===== config.mk =====
export PLATFORM = ihp-sg13g2
export DESIGN_NAME = vga_timing_gen_flat
export DESIGN_NICKNAME = d
export VERILOG_FILES = /design/src/rtl/vga_timing_gen_if.sv /design/src/rtl/vga_timing_gen.sv /design/src/flat_wrapper.sv
export SDC_FILE = /design/constraint.sdc
export NUM_CORES = 1
export LEC_CHECK = 0
export ABC_AREA = 1
export BUFFER_PORTS_ARGS = -buffer_cell sg13g2_buf_2
export CORE_MARGIN = 30
export CORE_UTILIZATION = 25
export DETAILED_ROUTE_END_ITERATION = 8
export PLACE_DENSITY = 0.54
export SLEW_MARGIN = 20
export SYNTH_ARGS = -nofsm -noshare
export SYNTH_HDL_FRONTEND = slang
export SYNTH_SLANG_ARGS = --single-unit
export TNS_END_PERCENT = 20

===== constraint.sdc =====
create_clock -name clock -period 5.1 [get_ports clock]
set_input_delay 1.02 -clock clock [delete_from_list [all_inputs] [get_ports clock]]
set_output_delay 1.02 -clock clock [all_outputs]
set_load 0.005 [all_outputs]

===== src/rtl/vga_timing_gen_if.sv =====
// Signal bundle between the VGA timing generator, its pixel source and the DAC pins.
// test_en exists only when VGA_TIMING_TESTPAT_EN is defined.
interface vga_timing_gen_if #(
   parameter int unsigned CNT_W   = 11,
   parameter int unsigned COLOR_W = 8
);
   logic [3*COLOR_W-1:0] rgb_in;
   logic [CNT_W-1:0]     x_addr;
   logic [CNT_W-1:0]     y_addr;
   logic                 addr_valid;
   logic                 frame_start;
   logic                 vblank_start;
   logic [15:0]          frame_count;
   logic                 vga_hs;
   logic                 vga_vs;
   logic                 vga_de;
   logic [COLOR_W-1:0]   vga_r;
   logic [COLOR_W-1:0]   vga_g;
   logic [COLOR_W-1:0]   vga_b;
`ifdef VGA_TIMING_TESTPAT_EN
   logic                 test_en;

   modport master (
      input  rgb_in, test_en,
      output x_addr, y_addr, addr_valid, frame_start, vblank_start, frame_count,
             vga_hs, vga_vs, vga_de, vga_r, vga_g, vga_b
   );
   modport slave (
      output rgb_in, test_en,
      input  x_addr, y_addr, addr_valid, frame_start, vblank_start, frame_count,
             vga_hs, vga_vs, vga_de, vga_r, vga_g, vga_b
   );
`else
   modport master (
      input  rgb_in,
      output x_addr, y_addr, addr_valid, frame_start, vblank_start, frame_count,
             vga_hs, vga_vs, vga_de, vga_r, vga_g, vga_b
   );
   modport slave (
      output rgb_in,
      input  x_addr, y_addr, addr_valid, frame_start, vblank_start, frame_count,
             vga_hs, vga_vs, vga_de, vga_r, vga_g, vga_b
   );
`endif
endinterface


===== src/rtl/vga_timing_gen.sv =====
// Parametrised VGA raster timing generator with pixel-source lookahead and frame events.
// Define VGA_TIMING_TESTPAT_EN to add the test_en colour-bar generator.
module vga_timing_gen #(
   parameter int unsigned H_SYNC      = 96,
   parameter int unsigned H_BACK      = 48,
   parameter int unsigned H_ACTIVE    = 640,
   parameter int unsigned H_FRONT     = 16,
   parameter int unsigned V_SYNC      = 2,
   parameter int unsigned V_BACK      = 33,
   parameter int unsigned V_ACTIVE    = 480,
   parameter int unsigned V_FRONT     = 10,
   parameter bit          HS_POL      = 1'b0,
   parameter bit          VS_POL      = 1'b0,
   parameter int unsigned CNT_W       = 11,
   parameter int unsigned COLOR_W     = 8,
   parameter int unsigned PIX_LATENCY = 1
) (
   input logic              clock,
   input logic              reset,
   vga_timing_gen_if.master bus
);
   localparam int unsigned H_TOTAL = H_SYNC + H_BACK + H_ACTIVE + H_FRONT;
   localparam int unsigned V_TOTAL = V_SYNC + V_BACK + V_ACTIVE + V_FRONT;

   localparam logic [CNT_W-1:0] H_LAST  = CNT_W'(H_TOTAL - 1);
   localparam logic [CNT_W-1:0] V_LAST  = CNT_W'(V_TOTAL - 1);
   localparam logic [CNT_W-1:0] H_SYNCW = CNT_W'(H_SYNC);
   localparam logic [CNT_W-1:0] V_SYNCW = CNT_W'(V_SYNC);
   localparam logic [CNT_W-1:0] H_VIS0  = CNT_W'(H_SYNC + H_BACK);
   localparam logic [CNT_W-1:0] H_VIS1  = CNT_W'(H_SYNC + H_BACK + H_ACTIVE);
   localparam logic [CNT_W-1:0] V_VIS0  = CNT_W'(V_SYNC + V_BACK);
   localparam logic [CNT_W-1:0] V_VIS1  = CNT_W'(V_SYNC + V_BACK + V_ACTIVE);
   localparam logic [CNT_W-1:0] X_LAST  = CNT_W'(H_ACTIVE - 1);
   localparam logic [CNT_W-1:0] Y_LAST  = CNT_W'(V_ACTIVE - 1);
   localparam logic [CNT_W-1:0] ONE     = CNT_W'(1);

`ifdef VGA_TIMING_TESTPAT_EN
   localparam int unsigned      DW    = 6;
   localparam logic [CNT_W-1:0] BAR_W = CNT_W'(H_ACTIVE / 8);
`else
   localparam int unsigned      DW    = 3;
`endif

   logic [CNT_W-1:0] hc_q, hc_d, vc_q, vc_d;
   logic             hs_act, vs_act, vis;

   always_comb begin
      hc_d = hc_q + ONE;
      vc_d = vc_q;
      if (hc_q == H_LAST) begin
         hc_d = '0;
         vc_d = (vc_q == V_LAST) ? '0 : vc_q + ONE;
      end
   end

   assign hs_act = hc_q < H_SYNCW;
   assign vs_act = vc_q < V_SYNCW;
   assign vis    = (hc_q >= H_VIS0) && (hc_q < H_VIS1) && (vc_q >= V_VIS0) && (vc_q < V_VIS1);

   // Address stage
   logic [CNT_W-1:0] x_q, y_q;
   logic             av_q, fs_q, vbs_q, fs_d;
   logic [15:0]      fc_q;

   assign fs_d = vis && (hc_q == H_VIS0) && (vc_q == V_VIS0);

   always_ff @(posedge clock or posedge reset) begin
      if (reset) begin
         hc_q  <= '0;
         vc_q  <= '0;
         x_q   <= '0;
         y_q   <= '0;
         av_q  <= 1'b0;
         fs_q  <= 1'b0;
         vbs_q <= 1'b0;
         fc_q  <= '0;
      end else begin
         hc_q  <= hc_d;
         vc_q  <= vc_d;
         x_q   <= vis ? hc_q - H_VIS0 : '0;
         y_q   <= vis ? vc_q - V_VIS0 : '0;
         av_q  <= vis;
         fs_q  <= fs_d;
         // Fires the cycle after the bottom-right pixel, independent of porch sizes
         vbs_q <= av_q && (x_q == X_LAST) && (y_q == Y_LAST);
         if (fs_d) fc_q <= fc_q + 16'd1;
      end
   end

   // Delay line: {bar index, hs, vs, de}; entry 0 is aligned with the address stage
   logic [DW-1:0] dly_d;
   logic [DW-1:0] dly_q [PIX_LATENCY+1];
   logic [DW-1:0] tail;

`ifdef VGA_TIMING_TESTPAT_EN
   logic [2:0]       bar_idx_q, bar_idx_d;
   logic [CNT_W-1:0] bar_cnt_q, bar_cnt_d;

   // bar_cnt counts pixels already emitted in the current bar; the last bar never advances
   always_comb begin
      bar_idx_d = bar_idx_q;
      bar_cnt_d = bar_cnt_q + ONE;
      if (!vis) begin
         bar_idx_d = 3'd0;
         bar_cnt_d = '0;
      end else if (!av_q) begin
         bar_idx_d = 3'd0;
         bar_cnt_d = ONE;
      end else if ((bar_cnt_q == BAR_W) && (bar_idx_q != 3'd7)) begin
         bar_idx_d = bar_idx_q + 3'd1;
         bar_cnt_d = ONE;
      end
   end

   always_ff @(posedge clock or posedge reset) begin
      if (reset) begin
         bar_idx_q <= '0;
         bar_cnt_q <= '0;
      end else begin
         bar_idx_q <= bar_idx_d;
         bar_cnt_q <= bar_cnt_d;
      end
   end

   assign dly_d = {bar_idx_d, hs_act, vs_act, vis};
`else
   assign dly_d = {hs_act, vs_act, vis};
`endif

   always_ff @(posedge clock or posedge reset) begin
      if (reset) begin
         for (int unsigned i = 0; i <= PIX_LATENCY; i++) dly_q[i] <= '0;
      end else begin
         dly_q[0] <= dly_d;
         for (int unsigned i = 1; i <= PIX_LATENCY; i++) dly_q[i] <= dly_q[i-1];
      end
   end

   assign tail = dly_q[PIX_LATENCY];

   // Output stage
   logic [3*COLOR_W-1:0] rgb_d, rgb_q;
   logic                 hs_q, vs_q, de_q;

   always_comb begin
      rgb_d = '0;
      if (tail[0]) begin
         rgb_d = bus.rgb_in;
`ifdef VGA_TIMING_TESTPAT_EN
         // Bar order white, yellow, cyan, green, magenta, red, blue, black
         if (bus.test_en) begin
            rgb_d = {{COLOR_W{~tail[4]}}, {COLOR_W{~tail[5]}}, {COLOR_W{~tail[3]}}};
         end
`endif
      end
   end

   always_ff @(posedge clock or posedge reset) begin
      if (reset) begin
         hs_q  <= ~HS_POL;
         vs_q  <= ~VS_POL;
         de_q  <= 1'b0;
         rgb_q <= '0;
      end else begin
         hs_q  <= tail[2] ? HS_POL : ~HS_POL;
         vs_q  <= tail[1] ? VS_POL : ~VS_POL;
         de_q  <= tail[0];
         rgb_q <= rgb_d;
      end
   end

   assign bus.x_addr       = x_q;
   assign bus.y_addr       = y_q;
   assign bus.addr_valid   = av_q;
   assign bus.frame_start  = fs_q;
   assign bus.vblank_start = vbs_q;
   assign bus.frame_count  = fc_q;
   assign bus.vga_hs       = hs_q;
   assign bus.vga_vs       = vs_q;
   assign bus.vga_de       = de_q;
   assign bus.vga_r        = rgb_q[3*COLOR_W-1:2*COLOR_W];
   assign bus.vga_g        = rgb_q[2*COLOR_W-1:COLOR_W];
   assign bus.vga_b        = rgb_q[COLOR_W-1:0];
endmodule


===== src/flat_wrapper.sv =====
// flat-port wrapper written by rule: the top's interface ports become plain ports
module vga_timing_gen_flat 
#(
   parameter int unsigned H_SYNC      = 96,
   parameter int unsigned H_BACK      = 48,
   parameter int unsigned H_ACTIVE    = 640,
   parameter int unsigned H_FRONT     = 16,
   parameter int unsigned V_SYNC      = 2,
   parameter int unsigned V_BACK      = 33,
   parameter int unsigned V_ACTIVE    = 480,
   parameter int unsigned V_FRONT     = 10,
   parameter bit          HS_POL      = 1'b0,
   parameter bit          VS_POL      = 1'b0,
   parameter int unsigned CNT_W       = 11,
   parameter int unsigned COLOR_W     = 8,
   parameter int unsigned PIX_LATENCY = 1
)
  (clock, reset, bus_rgb_in, bus_x_addr, bus_y_addr, bus_addr_valid, bus_frame_start, bus_vblank_start, bus_frame_count, bus_vga_hs, bus_vga_vs, bus_vga_de, bus_vga_r, bus_vga_g, bus_vga_b);
  vga_timing_gen_if #(.CNT_W(CNT_W), .COLOR_W(COLOR_W)) bus_i ();
  input logic clock;
  input logic reset;
  input wire logic [$bits(bus_i.rgb_in)-1:0] bus_rgb_in;
  output wire logic [$bits(bus_i.x_addr)-1:0] bus_x_addr;
  output wire logic [$bits(bus_i.y_addr)-1:0] bus_y_addr;
  output wire logic [$bits(bus_i.addr_valid)-1:0] bus_addr_valid;
  output wire logic [$bits(bus_i.frame_start)-1:0] bus_frame_start;
  output wire logic [$bits(bus_i.vblank_start)-1:0] bus_vblank_start;
  output wire logic [$bits(bus_i.frame_count)-1:0] bus_frame_count;
  output wire logic [$bits(bus_i.vga_hs)-1:0] bus_vga_hs;
  output wire logic [$bits(bus_i.vga_vs)-1:0] bus_vga_vs;
  output wire logic [$bits(bus_i.vga_de)-1:0] bus_vga_de;
  output wire logic [$bits(bus_i.vga_r)-1:0] bus_vga_r;
  output wire logic [$bits(bus_i.vga_g)-1:0] bus_vga_g;
  output wire logic [$bits(bus_i.vga_b)-1:0] bus_vga_b;
  assign bus_i.rgb_in = bus_rgb_in;
  assign bus_x_addr = bus_i.x_addr;
  assign bus_y_addr = bus_i.y_addr;
  assign bus_addr_valid = bus_i.addr_valid;
  assign bus_frame_start = bus_i.frame_start;
  assign bus_vblank_start = bus_i.vblank_start;
  assign bus_frame_count = bus_i.frame_count;
  assign bus_vga_hs = bus_i.vga_hs;
  assign bus_vga_vs = bus_i.vga_vs;
  assign bus_vga_de = bus_i.vga_de;
  assign bus_vga_r = bus_i.vga_r;
  assign bus_vga_g = bus_i.vga_g;
  assign bus_vga_b = bus_i.vga_b;
  vga_timing_gen #(.H_SYNC(H_SYNC), .H_BACK(H_BACK), .H_ACTIVE(H_ACTIVE), .H_FRONT(H_FRONT), .V_SYNC(V_SYNC), .V_BACK(V_BACK), .V_ACTIVE(V_ACTIVE), .V_FRONT(V_FRONT), .HS_POL(HS_POL), .VS_POL(VS_POL), .CNT_W(CNT_W), .COLOR_W(COLOR_W), .PIX_LATENCY(PIX_LATENCY)) u_core (.clock(clock), .reset(reset), .bus(bus_i));
endmodule

# Word-level counts from Yosys, hierarchy flattened

Index checks and enable logic that the tools add are counted.

Bits in registers: 96
Latch bits: 0
Memory bits (writable): 0
Memory bits (read-only): 0
Input bits: 26
Word-level logic and storage cells: 45
Memories kept: 0

Add/sub/neg operators: 5
Multipliers: 0
Div/mod/pow operators: 0
Magnitude comparators: 6
Equal/unequal tests: 6
Shift-type cells: 0
Mux-type cells: 7
Bitwise logic cells: 0
Reductions and logical operators: 7

Operators with widths:

| cell                                                                     | count |
|---|---|
| 11-bit 2-to-1 mux                                                        | 4 |
| 11-bit by 10-bit equality test with 1-bit output (second input constant) | 3 |
| 24-bit 2-to-1 mux                                                        | 1 |
| 11-bit by 1-bit adder with 11-bit output (second input constant)         | 2 |
| 11-bit by 10-bit < comparator with 1-bit output (second input constant)  | 2 |
| 16-bit by 1-bit adder with 16-bit output (second input constant)         | 1 |
| 11-bit by 6-bit equality test with 1-bit output (second input constant)  | 1 |
| 11-bit by 8-bit equality test with 1-bit output (second input constant)  | 1 |
| 11-bit by 9-bit equality test with 1-bit output (second input constant)  | 1 |
| 11-bit by 6-bit >= comparator with 1-bit output (second input constant)  | 1 |
| 11-bit by 8-bit >= comparator with 1-bit output (second input constant)  | 1 |
| 11-bit by 2-bit < comparator with 1-bit output (second input constant)   | 1 |
| 11-bit by 7-bit < comparator with 1-bit output (second input constant)   | 1 |
| 11-bit by 6-bit subtractor with 11-bit output (second input constant)    | 1 |
| 11-bit by 8-bit subtractor with 11-bit output (second input constant)    | 1 |
| 1-bit logical AND                                                        | 7 |
| 1-bit 2-to-1 mux                                                         | 2 |

# Logic depth before layout (Yosys ltp)

Gate-level depths: netlist of run 1.

Depth in word-level cells: 6
Gate-level depth with buffers: 11

# Least setup slack after synthesis of run 1

No wires, ideal clock.

Kind: register to output
Start point: register u_core.fc_q[0] (netlist: u_core.bus.frame_count[0])
End point: output bus_frame_count[0]
Arrival: 0.211 ns
Required time: 4.080 ns
Slack: 3.869 ns
Cell stages (with the launch flop): 1
Buffers on the path: 0
Path through: dfrbpq_1

RTL lines:

| what                     | RTL line             | RTL |
|---|---|---|
| start: declaration       | vga_timing_gen.sv:63 | `logic [15:0] fc_q;` |
| start signal: assignment | vga_timing_gen.sv:86 | `if (fs_d) fc_q <= fc_q + 16'd1;` |
| end: declaration         | flat_wrapper.sv:28   | `output wire logic [$bits(bus_i.frame_count)-1:0] bus_frame_count;` |

No word-level cell between the ends.

==> results of run 1 <==
==> worst max-delay path: cells and delay by family <==
| kind | cells | cell delay [ns] |
|---|---|---|
| buffers and inverters | 6 | 1.07 |
==> cell type report <==
cell class              count  area, um^2  share of cell area (%)
repair buffers            109         954                    10.9
inverters                  70         385                    4.40
tie cells                   3        21.8                   0.249
clock inverters             4        21.8                   0.249
flip-flops and latches     92        4510                    51.6
multi-input cells         229        2090                    24.0
clock buffers              17         749                    8.58
==> where the power goes <==
group / total (W) / switching, W / internal, W
registers: 0.000966 / 0 / 0.000966
logic: 0.0000173 / 0.0000109 / 0.00000628
clock network: 0.000681 / 0.000209 / 0.000471
total: 0.00166 / 0.000220 / 0.00144
==> stage by stage <==
step	cell area, um^2	cells	total power, W	hold WS [ns]
finish	8730	524	0.00166	0.191
floorplan	7140	405	0.000985	0.184
CTS	8730	524	0.00168	0.186
detailed placement	7960	503	0.000992	0.184
global placement	7960	503	0.000992	0.185
global route	8730	524	0.00171	0.180
==> layer usage <==
metal	track usage (%)	wire, um	vias up
Metal5	0	0	-
Metal4	0	79	0
Metal3	5.97	6540	22
Metal2	8.71	7170	1293
Metal1	-	-	1555
==> worst max path at each step <==
stage	startpoint	endpoint	slack [ns]
after detailed placement	reset	u_core.vc_q[2]	2.78
final	reset	u_core.dly_q[4]	3.12
after CTS	reset	u_core.vc_q[2]	3.08
after global placement	reset	u_core.vc_q[2]	2.82
after floorplan	reset	u_core.bus.frame_count[0]	2.28
after global routing	reset	u_core.dly_q[4]	3.02
==> state kept, by name, summed over array words and instances, names as in the netlist <==
register                 count
u_core.rgb_q                24
u_core.hc_q                 11
u_core.bus.y_addr            9
u_core.tail                  3
u_core.bus.vblank_start      1
u_core.bus.vga_vs            1
u_core.bus.frame_start       1
u_core.vc_q                 11
u_core.bus.vga_de            1
u_core.bus.frame_count      16
u_core.bus.x_addr           10
u_core.bus.vga_hs            1
u_core.dly_q                 3
==> synthesized netlist by cell type <==
cell      number
a21oi_1       10
and2_1         1
buf_1          6
buf_2          1
buf_4          2
buf_8          2
dfrbpq_1      92
inv_1         68
inv_2          2
nand2_1       67
nand2_2        2
nand2b_1       2
nand3_1       15
nand3b_1       3
nand4_1       13
nor2_1        46
nor2_2         4
nor2b_1        7
nor2b_2        1
nor3_1        14
nor3_2         1
nor4_1         4
o21ai_1        8
or2_1          2
tielo          1
xnor2_1       26
xor2_1         3
==> cell families (layout without fill, tap and decap cells) <==
group,count (synthesis),after routing,share of synthesized area (%)
flip-flops,92,92,63.3
other,1,3,0.102
AO/OA/AOI/OAI,18,18,2.29
AND/OR/NAND/NOR,182,182,21.2
XOR/XNOR,29,29,5.91
buffers and inverters,81,200,7.21
==> impl_results.md, run 1 <==
- Status: finished, violations left
- Failing checks: max-fanout violations
- Slew @ Worst Pin: 0.519 ns
- Synth Warn #: 1
- Hold_buf cts: 0
- Commonest non-fill, non-tap cell in the layout: dfrbpq_1
- Final critical-path share of the clock period: 38.7%
- Hold Crit Depth: 0
- Fill cell count: 1842
- Setup WS post-layout: 3.12 ns
- Final nets: 548
- Mapped Area: 7120 um^2
- Die W: 229 um
- Detailed Routing Iterations Pass 1: 4
- IO buf count: 90
- Vias post-DR: 2870
- Clock Path Buffers: 2
- Synth top area cells: dfrbpq_1 63%, nand2_1 6.8%, xnor2_1 5.3%, inv_1 5.2%, nor2_1 4.7%
- Residual DRC count: 0
- Number of cells upsized or downsized after cts: 0
- Cell Pwr Density: 191 nW/um^2
- Final Hold Viols: 0
- VDD IR-drop max: 3.86 mV
- DRT iter0 DRCs: 72
- CP most frequent cell: buf_1
- # H-tree levels: 4
- Grt total ovfl: 0
- Clk sink count: 92
- Chip height: 229 um
- I/O Pins: 94
- Vias in the first global route: 2988
- #FFs+latches synth: 92
- Mapped Cells: 403
- Diode count: 0
- CTS Buf Count: 17
- Layout cell share with drive strength beyond 1: 22.3%
- Critical Path Max Stage Delay: 0.25 ns
- Setup_tns: 0 ns
- Initial antenna violation count: 0
- Kind of critical path: input pin to asynchronous set/reset pin
- Most frequent cells in the layout: 92 x dfrbpq_1, 90 x buf_2, 72 x inv_1
- CP arrival: 2.09 ns
- CTS tree: done
- Global placer's final weighted congestion: 0.550
- Unrepaired setup endpoints after global routing: no
- WL/cell: 26.3 um
- Postcts setup bufs: 0
- Area growth syn-to-layout: 22.6%
- Max-Cap Viols: 0
- Hold Path Class: flop to flop
- Hold EP: u_core.bus.vga_hs
- Clock slew at reported path FFs: 0.03 ns
- CP endpoint kind: asynchronous set/reset pin
- Tap cells: 0
- Largest net degree at the start of global routing: 17
- Critical path, cell by cell: buf_2 > inv_1 > buf_1 > buf_1 > buf_1 > buf_1
- Initial Utilization: 25.4%
- Min cycle time layout: 1.98 ns
- Register-to-register path setup slack: 3.60 ns
- Final setup vio count: 0
- Worst-Skew Late Latency: 0.30 ns
- Slowest CP cell: buf_1
- Worst Skew: 0.00750 ns
- Max Freq: 506 MHz
- Final Util: 31.2%
- Max-fanout violation count: 1
- RR Endpoint: u_core.vc_q[6]
- Placeable Area: 28000 um^2
- Die area: 52300 um^2
- Hold Startpoint: u_core.tail[2]
- Site row count: 44
- Total GRT Usage: 3.60%
- Sequential cell area fraction in the yosys report: 63.3%
- DP HPWL: 11.4 mm
- Final Slew Violations: 0
- Crit start category: input pin
- Relative slew slack: 79.3%
- Root buffer cell: buf_8
- Via/cell ratio: 5.48
- Reg2Reg Depth: 7
- Reg2reg start: u_core.hc_q[0]
- P_leak: 1250 nW
- Crit-path max FO: 8
- First-pass GRT wire length: 20.6 mm
- Post-Route WL: 13.8 mm
- Post-place setup slack: 2.78 ns
- Yosys cell types: 27
- Post-DRT Antenna Nets: 0
- Avg Inst Size Synth: 17.7 um^2
- Worst EP required: 5.22 ns
- Post-synth top area share: 63.3%
- Synth area leader: dfrbpq_1
Note: power is estimated with default switching activity, not from simulation.
==> inputs of run 2 (changes only) <==
--- a/config.mk
+++ b/config.mk
@@ -10,7 +10,7 @@
 export CORE_MARGIN = 30
 export CORE_UTILIZATION = 25
 export DETAILED_ROUTE_END_ITERATION = 8
-export PLACE_DENSITY = 0.54
+export PLACE_DENSITY = 0.56
 export SLEW_MARGIN = 20
 export SYNTH_ARGS = -nofsm -noshare
 export SYNTH_HDL_FRONTEND = slang
==> constraint.sdc (replaced) <==
create_clock -name clock -period 1.8 [get_ports clock]
set_input_delay 0.36 -clock clock [delete_from_list [all_inputs] [get_ports clock]]
set_output_delay 0.36 -clock clock [all_outputs]
set_load 0.005 [all_outputs]
==> impl_results.md, run 2 (synthesized netlist as in run 1, its figures left out) <==
- Most frequent cells in the layout: 92 x buf_2, 92 x dfrbpq_1, 71 x inv_1
- Crit start category: flop
- Number of cells upsized or downsized after cts: 0
- CTS tree: done
- Slowest CP cell: dfrbpq_1
- Post-Route WL: 14.0 mm
- Postcts setup bufs: 0
- Critical path, cell by cell: inv_1 > nor2_2 > nand2_1 > nor2_1 > nor2b_2 > buf_1 > nand2_1 > inv_1 > nand2_1 > xnor2_1
- Switch share: 13.2%
- Initial antenna violation count: 0
- Critical Path Max Stage Delay: 0.26 ns
- Clock slew at reported path FFs: 0.03 ns
- Die area: 52300 um^2
- Area growth syn-to-layout: 23.1%
- IO buf count: 90
- WL/cell: 26.5 um
- Tap cells: 0
- CTS Buf Count: 17
- I/O Pins: 94
- # H-tree levels: 4
- CP arrival: 1.60 ns
- Residual DRC count: 0
- Die W: 229 um
- Clock Path Buffers: 2
- Chip height: 229 um
- Internal Power: 0.00409 W
- Max-fanout violation count: 1
- Largest net degree at the start of global routing: 17
- Sw Pwr: 0.000624 W
- Failing checks: max-fanout violations
- Hold Crit Depth: 0
- Seq pwr share: 58.0%
- Final critical-path share of the clock period: 79.0%
- Root buffer cell: buf_8
- Max Freq: 703 MHz
- Reg2Reg Depth: 10
- Post-Layout Inst Area: 8770 um^2
- Max-Cap Viols: 0
- Diode count: 0
- Area of placed instances: 8000 um^2
- Layout cell share with drive strength beyond 1: 22.7%
- Final setup vio count: 0
- Worst-Skew Late Latency: 0.29 ns
- Worst Skew: 0.00697 ns
- Vias in the first global route: 3053
- Final Slew Violations: 0
- Kind of critical path: flop to flop
- Hold_buf cts: 0
- Final nets: 552
- Fill cell count: 1855
- Status: finished, violations left
- Min cycle time layout: 1.42 ns
- Placeable Area: 28000 um^2
- Site row count: 44
- Vias post-DR: 2815
- Detailed Routing Iterations Pass 1: 4
- Setup_tns: 0 ns
- Clk sink count: 92
- Grt total ovfl: 0
- Combinational share of power: 1.1%
- Post-DRT Antenna Nets: 0
- Worst EP required: 1.98 ns
- Final Hold Viols: 0
- DRT iter0 DRCs: 96
- Slew @ Worst Pin: 0.452 ns
- Relative slew slack: 82.0%
- Hold WS: 0.190 ns
- Cell Pwr Density: 538 nW/um^2
- Crit-path max FO: 8
- First-pass GRT wire length: 20.9 mm
- Clock power frac: 40.9%
- CP most frequent cell: nand2_1
- Hold Path Class: flop to flop
- Global placer's final weighted congestion: 0.543
- Largest reg by FF count: u_core.rgb_q
- CP endpoint kind: flop
- VDD IR-drop max: 3.81 mV
- Largest register FFs: 24
- Total GRT Usage: 3.64%
- P_leak: 1250 nW
- Initial Utilization: 25.4%
- Via/cell ratio: 5.33
- Unrepaired setup endpoints after global routing: no
- DP HPWL: 11.5 mm
-- run 2: changes by cell type in the layout (fill, tap and decap cells not counted), sizes merged --
cell  change
buf       +4
-- run 2: final timing paths --
path / startpoint / end / slack [ns]
hold / removal: u_core.dly_q[5] / u_core.tail[2] / 0.19
max in group asynchronous: reset / u_core.bus.frame_count[12] / 0.99
setup reg to reg: u_core.hc_q[4] / u_core.bus.frame_count[8] / 0.38
hold reg to reg: u_core.dly_q[5] / u_core.tail[2] / 0.19
min in group asynchronous: reset / u_core.vc_q[9] / 0.32
setup / recovery: u_core.hc_q[4] / u_core.bus.frame_count[8] / 0.38
-- run 2: layout make-up --
cell class / instances / area (um^2) / share of cell area (%)
Clock inverter: 4 / 21.8 / 0.248
Sequential cell: 92 / 4510 / 51.4
Timing Repair Buffer: 113 / 987 / 11.3
Inverter: 70 / 386 / 4.41
Multi-Input combinational cell: 229 / 2090 / 23.9
Clock buffer: 17 / 749 / 8.55
Tie cell: 3 / 21.8 / 0.248
-- run 2: critical path: cells and delay by family (launching register included) --
kind | cells | cell delay [ns]
buffers and inverters | 3 | 0.37
DFF | 1 | 0.26
and+or+nand+nor | 6 | 0.58
xor gates and xnor gates | 1 | 0.09
-- run 2: through the flow --
step / std cells / setup slack, ns / power, W / utilization, %
after floorplan: 405 / 0.429 / 0.00278 / -
after global placement: 507 / 0.398 / 0.00281 / 28.5
after detailed placement: 507 / 0.365 / 0.00281 / 28.5
after CTS: 528 / 0.360 / 0.00476 / 31.3
after global routing: 528 / 0.169 / 0.00484 / 31.3
final: 528 / 0.378 / 0.00472 / 31.3
-- run 2: power by group through the flow --
stage / clock [W] / sequential (W) / combinational [W]
finish: 0.00193 / 0.00274 / 0.0000515
global placement: 0 / 0.00276 / 0.0000513
global route: 0.00205 / 0.00274 / 0.0000580
CTS: 0.00197 / 0.00274 / 0.0000531
detailed placement: 0 / 0.00276 / 0.0000528
floorplan: 0 / 0.00276 / 0.0000208
-- run 2: layer usage --
metal	wire length [um]	global-route usage, %	part of all wire, %
Metal5	0	0	0
Metal4	145	0	1.0
Metal3	6370	5.95	46
Metal2	7470	8.92	53
==> inputs of run 3 (changes only) <==
--- a/config.mk
+++ b/config.mk
@@ -10,7 +10,7 @@
 export CORE_MARGIN = 30
 export CORE_UTILIZATION = 25
 export DETAILED_ROUTE_END_ITERATION = 8
-export PLACE_DENSITY = 0.56
+export PLACE_DENSITY = 0.54
 export SLEW_MARGIN = 20
 export SYNTH_ARGS = -nofsm -noshare
 export SYNTH_HDL_FRONTEND = slang
==> constraint.sdc (replaced) <==
create_clock -name clock -period 1.49 [get_ports clock]
set_input_delay 0.298 -clock clock [delete_from_list [all_inputs] [get_ports clock]]
set_output_delay 0.298 -clock clock [all_outputs]
set_load 0.005 [all_outputs]
==> impl_results.md, run 3 (synthesized netlist as in run 1, its figures left out) <==
- Status: finished, violations left
- Failing checks: max-fanout violations
- Largest reg by FF count: u_core.rgb_q
- CP endpoint kind: flop
- Worst Setup EP: u_core.bus.y_addr[1]
- P_leak: 1250 nW
- Detailed Routing Iterations Pass 1: 6
- DRT iter0 DRCs: 60
- Reg2Reg Depth: 8
- IO buf count: 90
- Crit start category: flop
- WL Metal4: 150 um
- Relative slew slack: 89.3%
- Layout cell share with drive strength beyond 1: 23.8%
- Diode count: 0
- Grt total ovfl: 0
- # H-tree levels: 4
- Cell Pwr Density: 647 nW/um^2
- Most frequent cells in the layout: 98 x buf_2, 92 x dfrbpq_1, 71 x inv_1
- Hold Path Class: input pin to flop
- Highest routed layer: Metal4
- Metal3 WL: 6.69 mm
- Die area: 52300 um^2
- Unrepaired setup endpoints after global routing: no
- Chip height: 229 um
- CP arrival: 1.47 ns
- Vias in the first global route: 3115
- Max-Cap Viols: 0
- First-pass GRT wire length: 21.4 mm
- CTS tree: done
- Critical path, cell by cell: nor2_1 > nand2_1 > nand2_1 > o21ai_1 > nor2b_1 > nand3_1 > buf_2 > nor2_1
- Final nets: 557
- Worst-Skew Late Latency: 0.29 ns
- Post-Route WL: 14.1 mm
- Tap cells: 0
- VDD IR-drop max: 6.02 mV
- Hold WS: 0.149 ns
- Largest net degree at the start of global routing: 17
- Crit-path max FO: 8
- WL/cell: 26.4 um
- Site row count: 44
- Reg2reg start: u_core.hc_q[4]
- Final Slew Violations: 0
- Total GRT Usage: 3.71%
- Max-fanout violation count: 1
- Vias post-DR: 2895
- Worst EP required: 1.66 ns
- Post-DRT Antenna Nets: 0
- Max Freq: 769 MHz
- Via/cell ratio: 5.43
- Clk sink count: 92
- DP HPWL: 11.7 mm
- CTS Buf Count: 17
- Metal2 WL: 7.25 mm
- Setup_tns: 0 ns
- Footprint of the multi-input gates: 2090 um^2
- Worst Skew: 0.00320 ns
- Slew @ Worst Pin: 0.269 ns
- Root buffer cell: buf_8
- Kind of critical path: flop to flop
- Fill cell count: 1857
- Final critical-path share of the clock period: 87.3%
- Clock slew at reported path FFs: 0.03 ns
- RR Endpoint: u_core.bus.y_addr[1]
- Final setup vio count: 0
- Critical Path Max Stage Delay: 0.26 ns
- Final Hold Viols: 0
- I/O Pins: 94
- Largest register FFs: 24
- Crit path from: u_core.hc_q[4]
- Placeable Area: 28000 um^2
- Area growth syn-to-layout: 24.0%
- Pwr Total: 0.00571 W
- Slowest CP cell: dfrbpq_1
- FF+latch area: 4510 um^2
- Initial antenna violation count: 0
- Die W: 229 um
- Register-to-register path setup slack: 0.19 ns
- Commonest non-fill, non-tap cell in the layout: buf_2
- Initial Utilization: 25.4%
- Hold_buf cts: 0
- Global placer's final weighted congestion: 0.550
- Residual DRC count: 0
- Min cycle time layout: 1.30 ns
- Clock Path Buffers: 2
==> run 3: area by class of cell <==
type	count	share of cell area, %
Sequential cell	92	51.0
Multi-Input combinational cell	229	23.7
Timing Repair Buffer	118	11.9
Clock buffer	17	8.49
Inverter	70	4.38
Clock inverter	4	0.247
Tie cell	3	0.247
==> run 3: metrics by stage <==
step	setup slack, ns	cell area, um^2	std cells	utilization, %
after floorplan	0.181	7140	405	-
after global placement	0.167	8050	512	28.7
after detailed placement	0.148	8050	512	28.7
after CTS	0.143	8830	533	31.5
after global routing	0.00119	8830	533	31.5
final	0.189	8830	533	31.5
==> run 3: how the worst min path moves through the flow <==
stage,startpoint,to,slack [ns],depth (start not counted)
detailed placement,u_core.dly_q[5],u_core.tail[2],0.18,0
global placement,u_core.dly_q[5],u_core.tail[2],0.19,0
CTS,bus_rgb_in[21],u_core.rgb_q[21],0.12,3
floorplan,u_core.tail[2],u_core.bus.vga_hs,0.18,0
finish,bus_rgb_in[16],u_core.rgb_q[16],0.15,3
global route,bus_rgb_in[21],u_core.rgb_q[21],0.12,3
==> run 3: per-layer routing <==
metal / GRT usage, % / vias to the layer above
Metal1: - / 1574
Metal2: 8.76 / 1287
Metal3: 6.28 / 34
Metal4: 0.0421 / 0
Metal5: 0 / -
==> run 3: worst max-delay path: cells and delay by family, from the launching register on <==
family | cells | cell delay [ns]
buf+inv | 1 | 0.15
simple gates | 6 | 0.63
flops | 1 | 0.26
compound gates | 1 | 0.14
==> run 3: what timing repair did <==
action                                  CTS  global route
setup buffers                             0             0
endpoints found under the setup margin    0             6
resized for setup                         0             3
==> run 3: report_power, final <==
group,total (W),switching (W),internal (W)
clock network,0.00234,0.000726,0.00161
registers,0.00331,0,0.00331
logic,0.0000659,0.0000398,0.0000260
total,0.00571,0.000765,0.00495
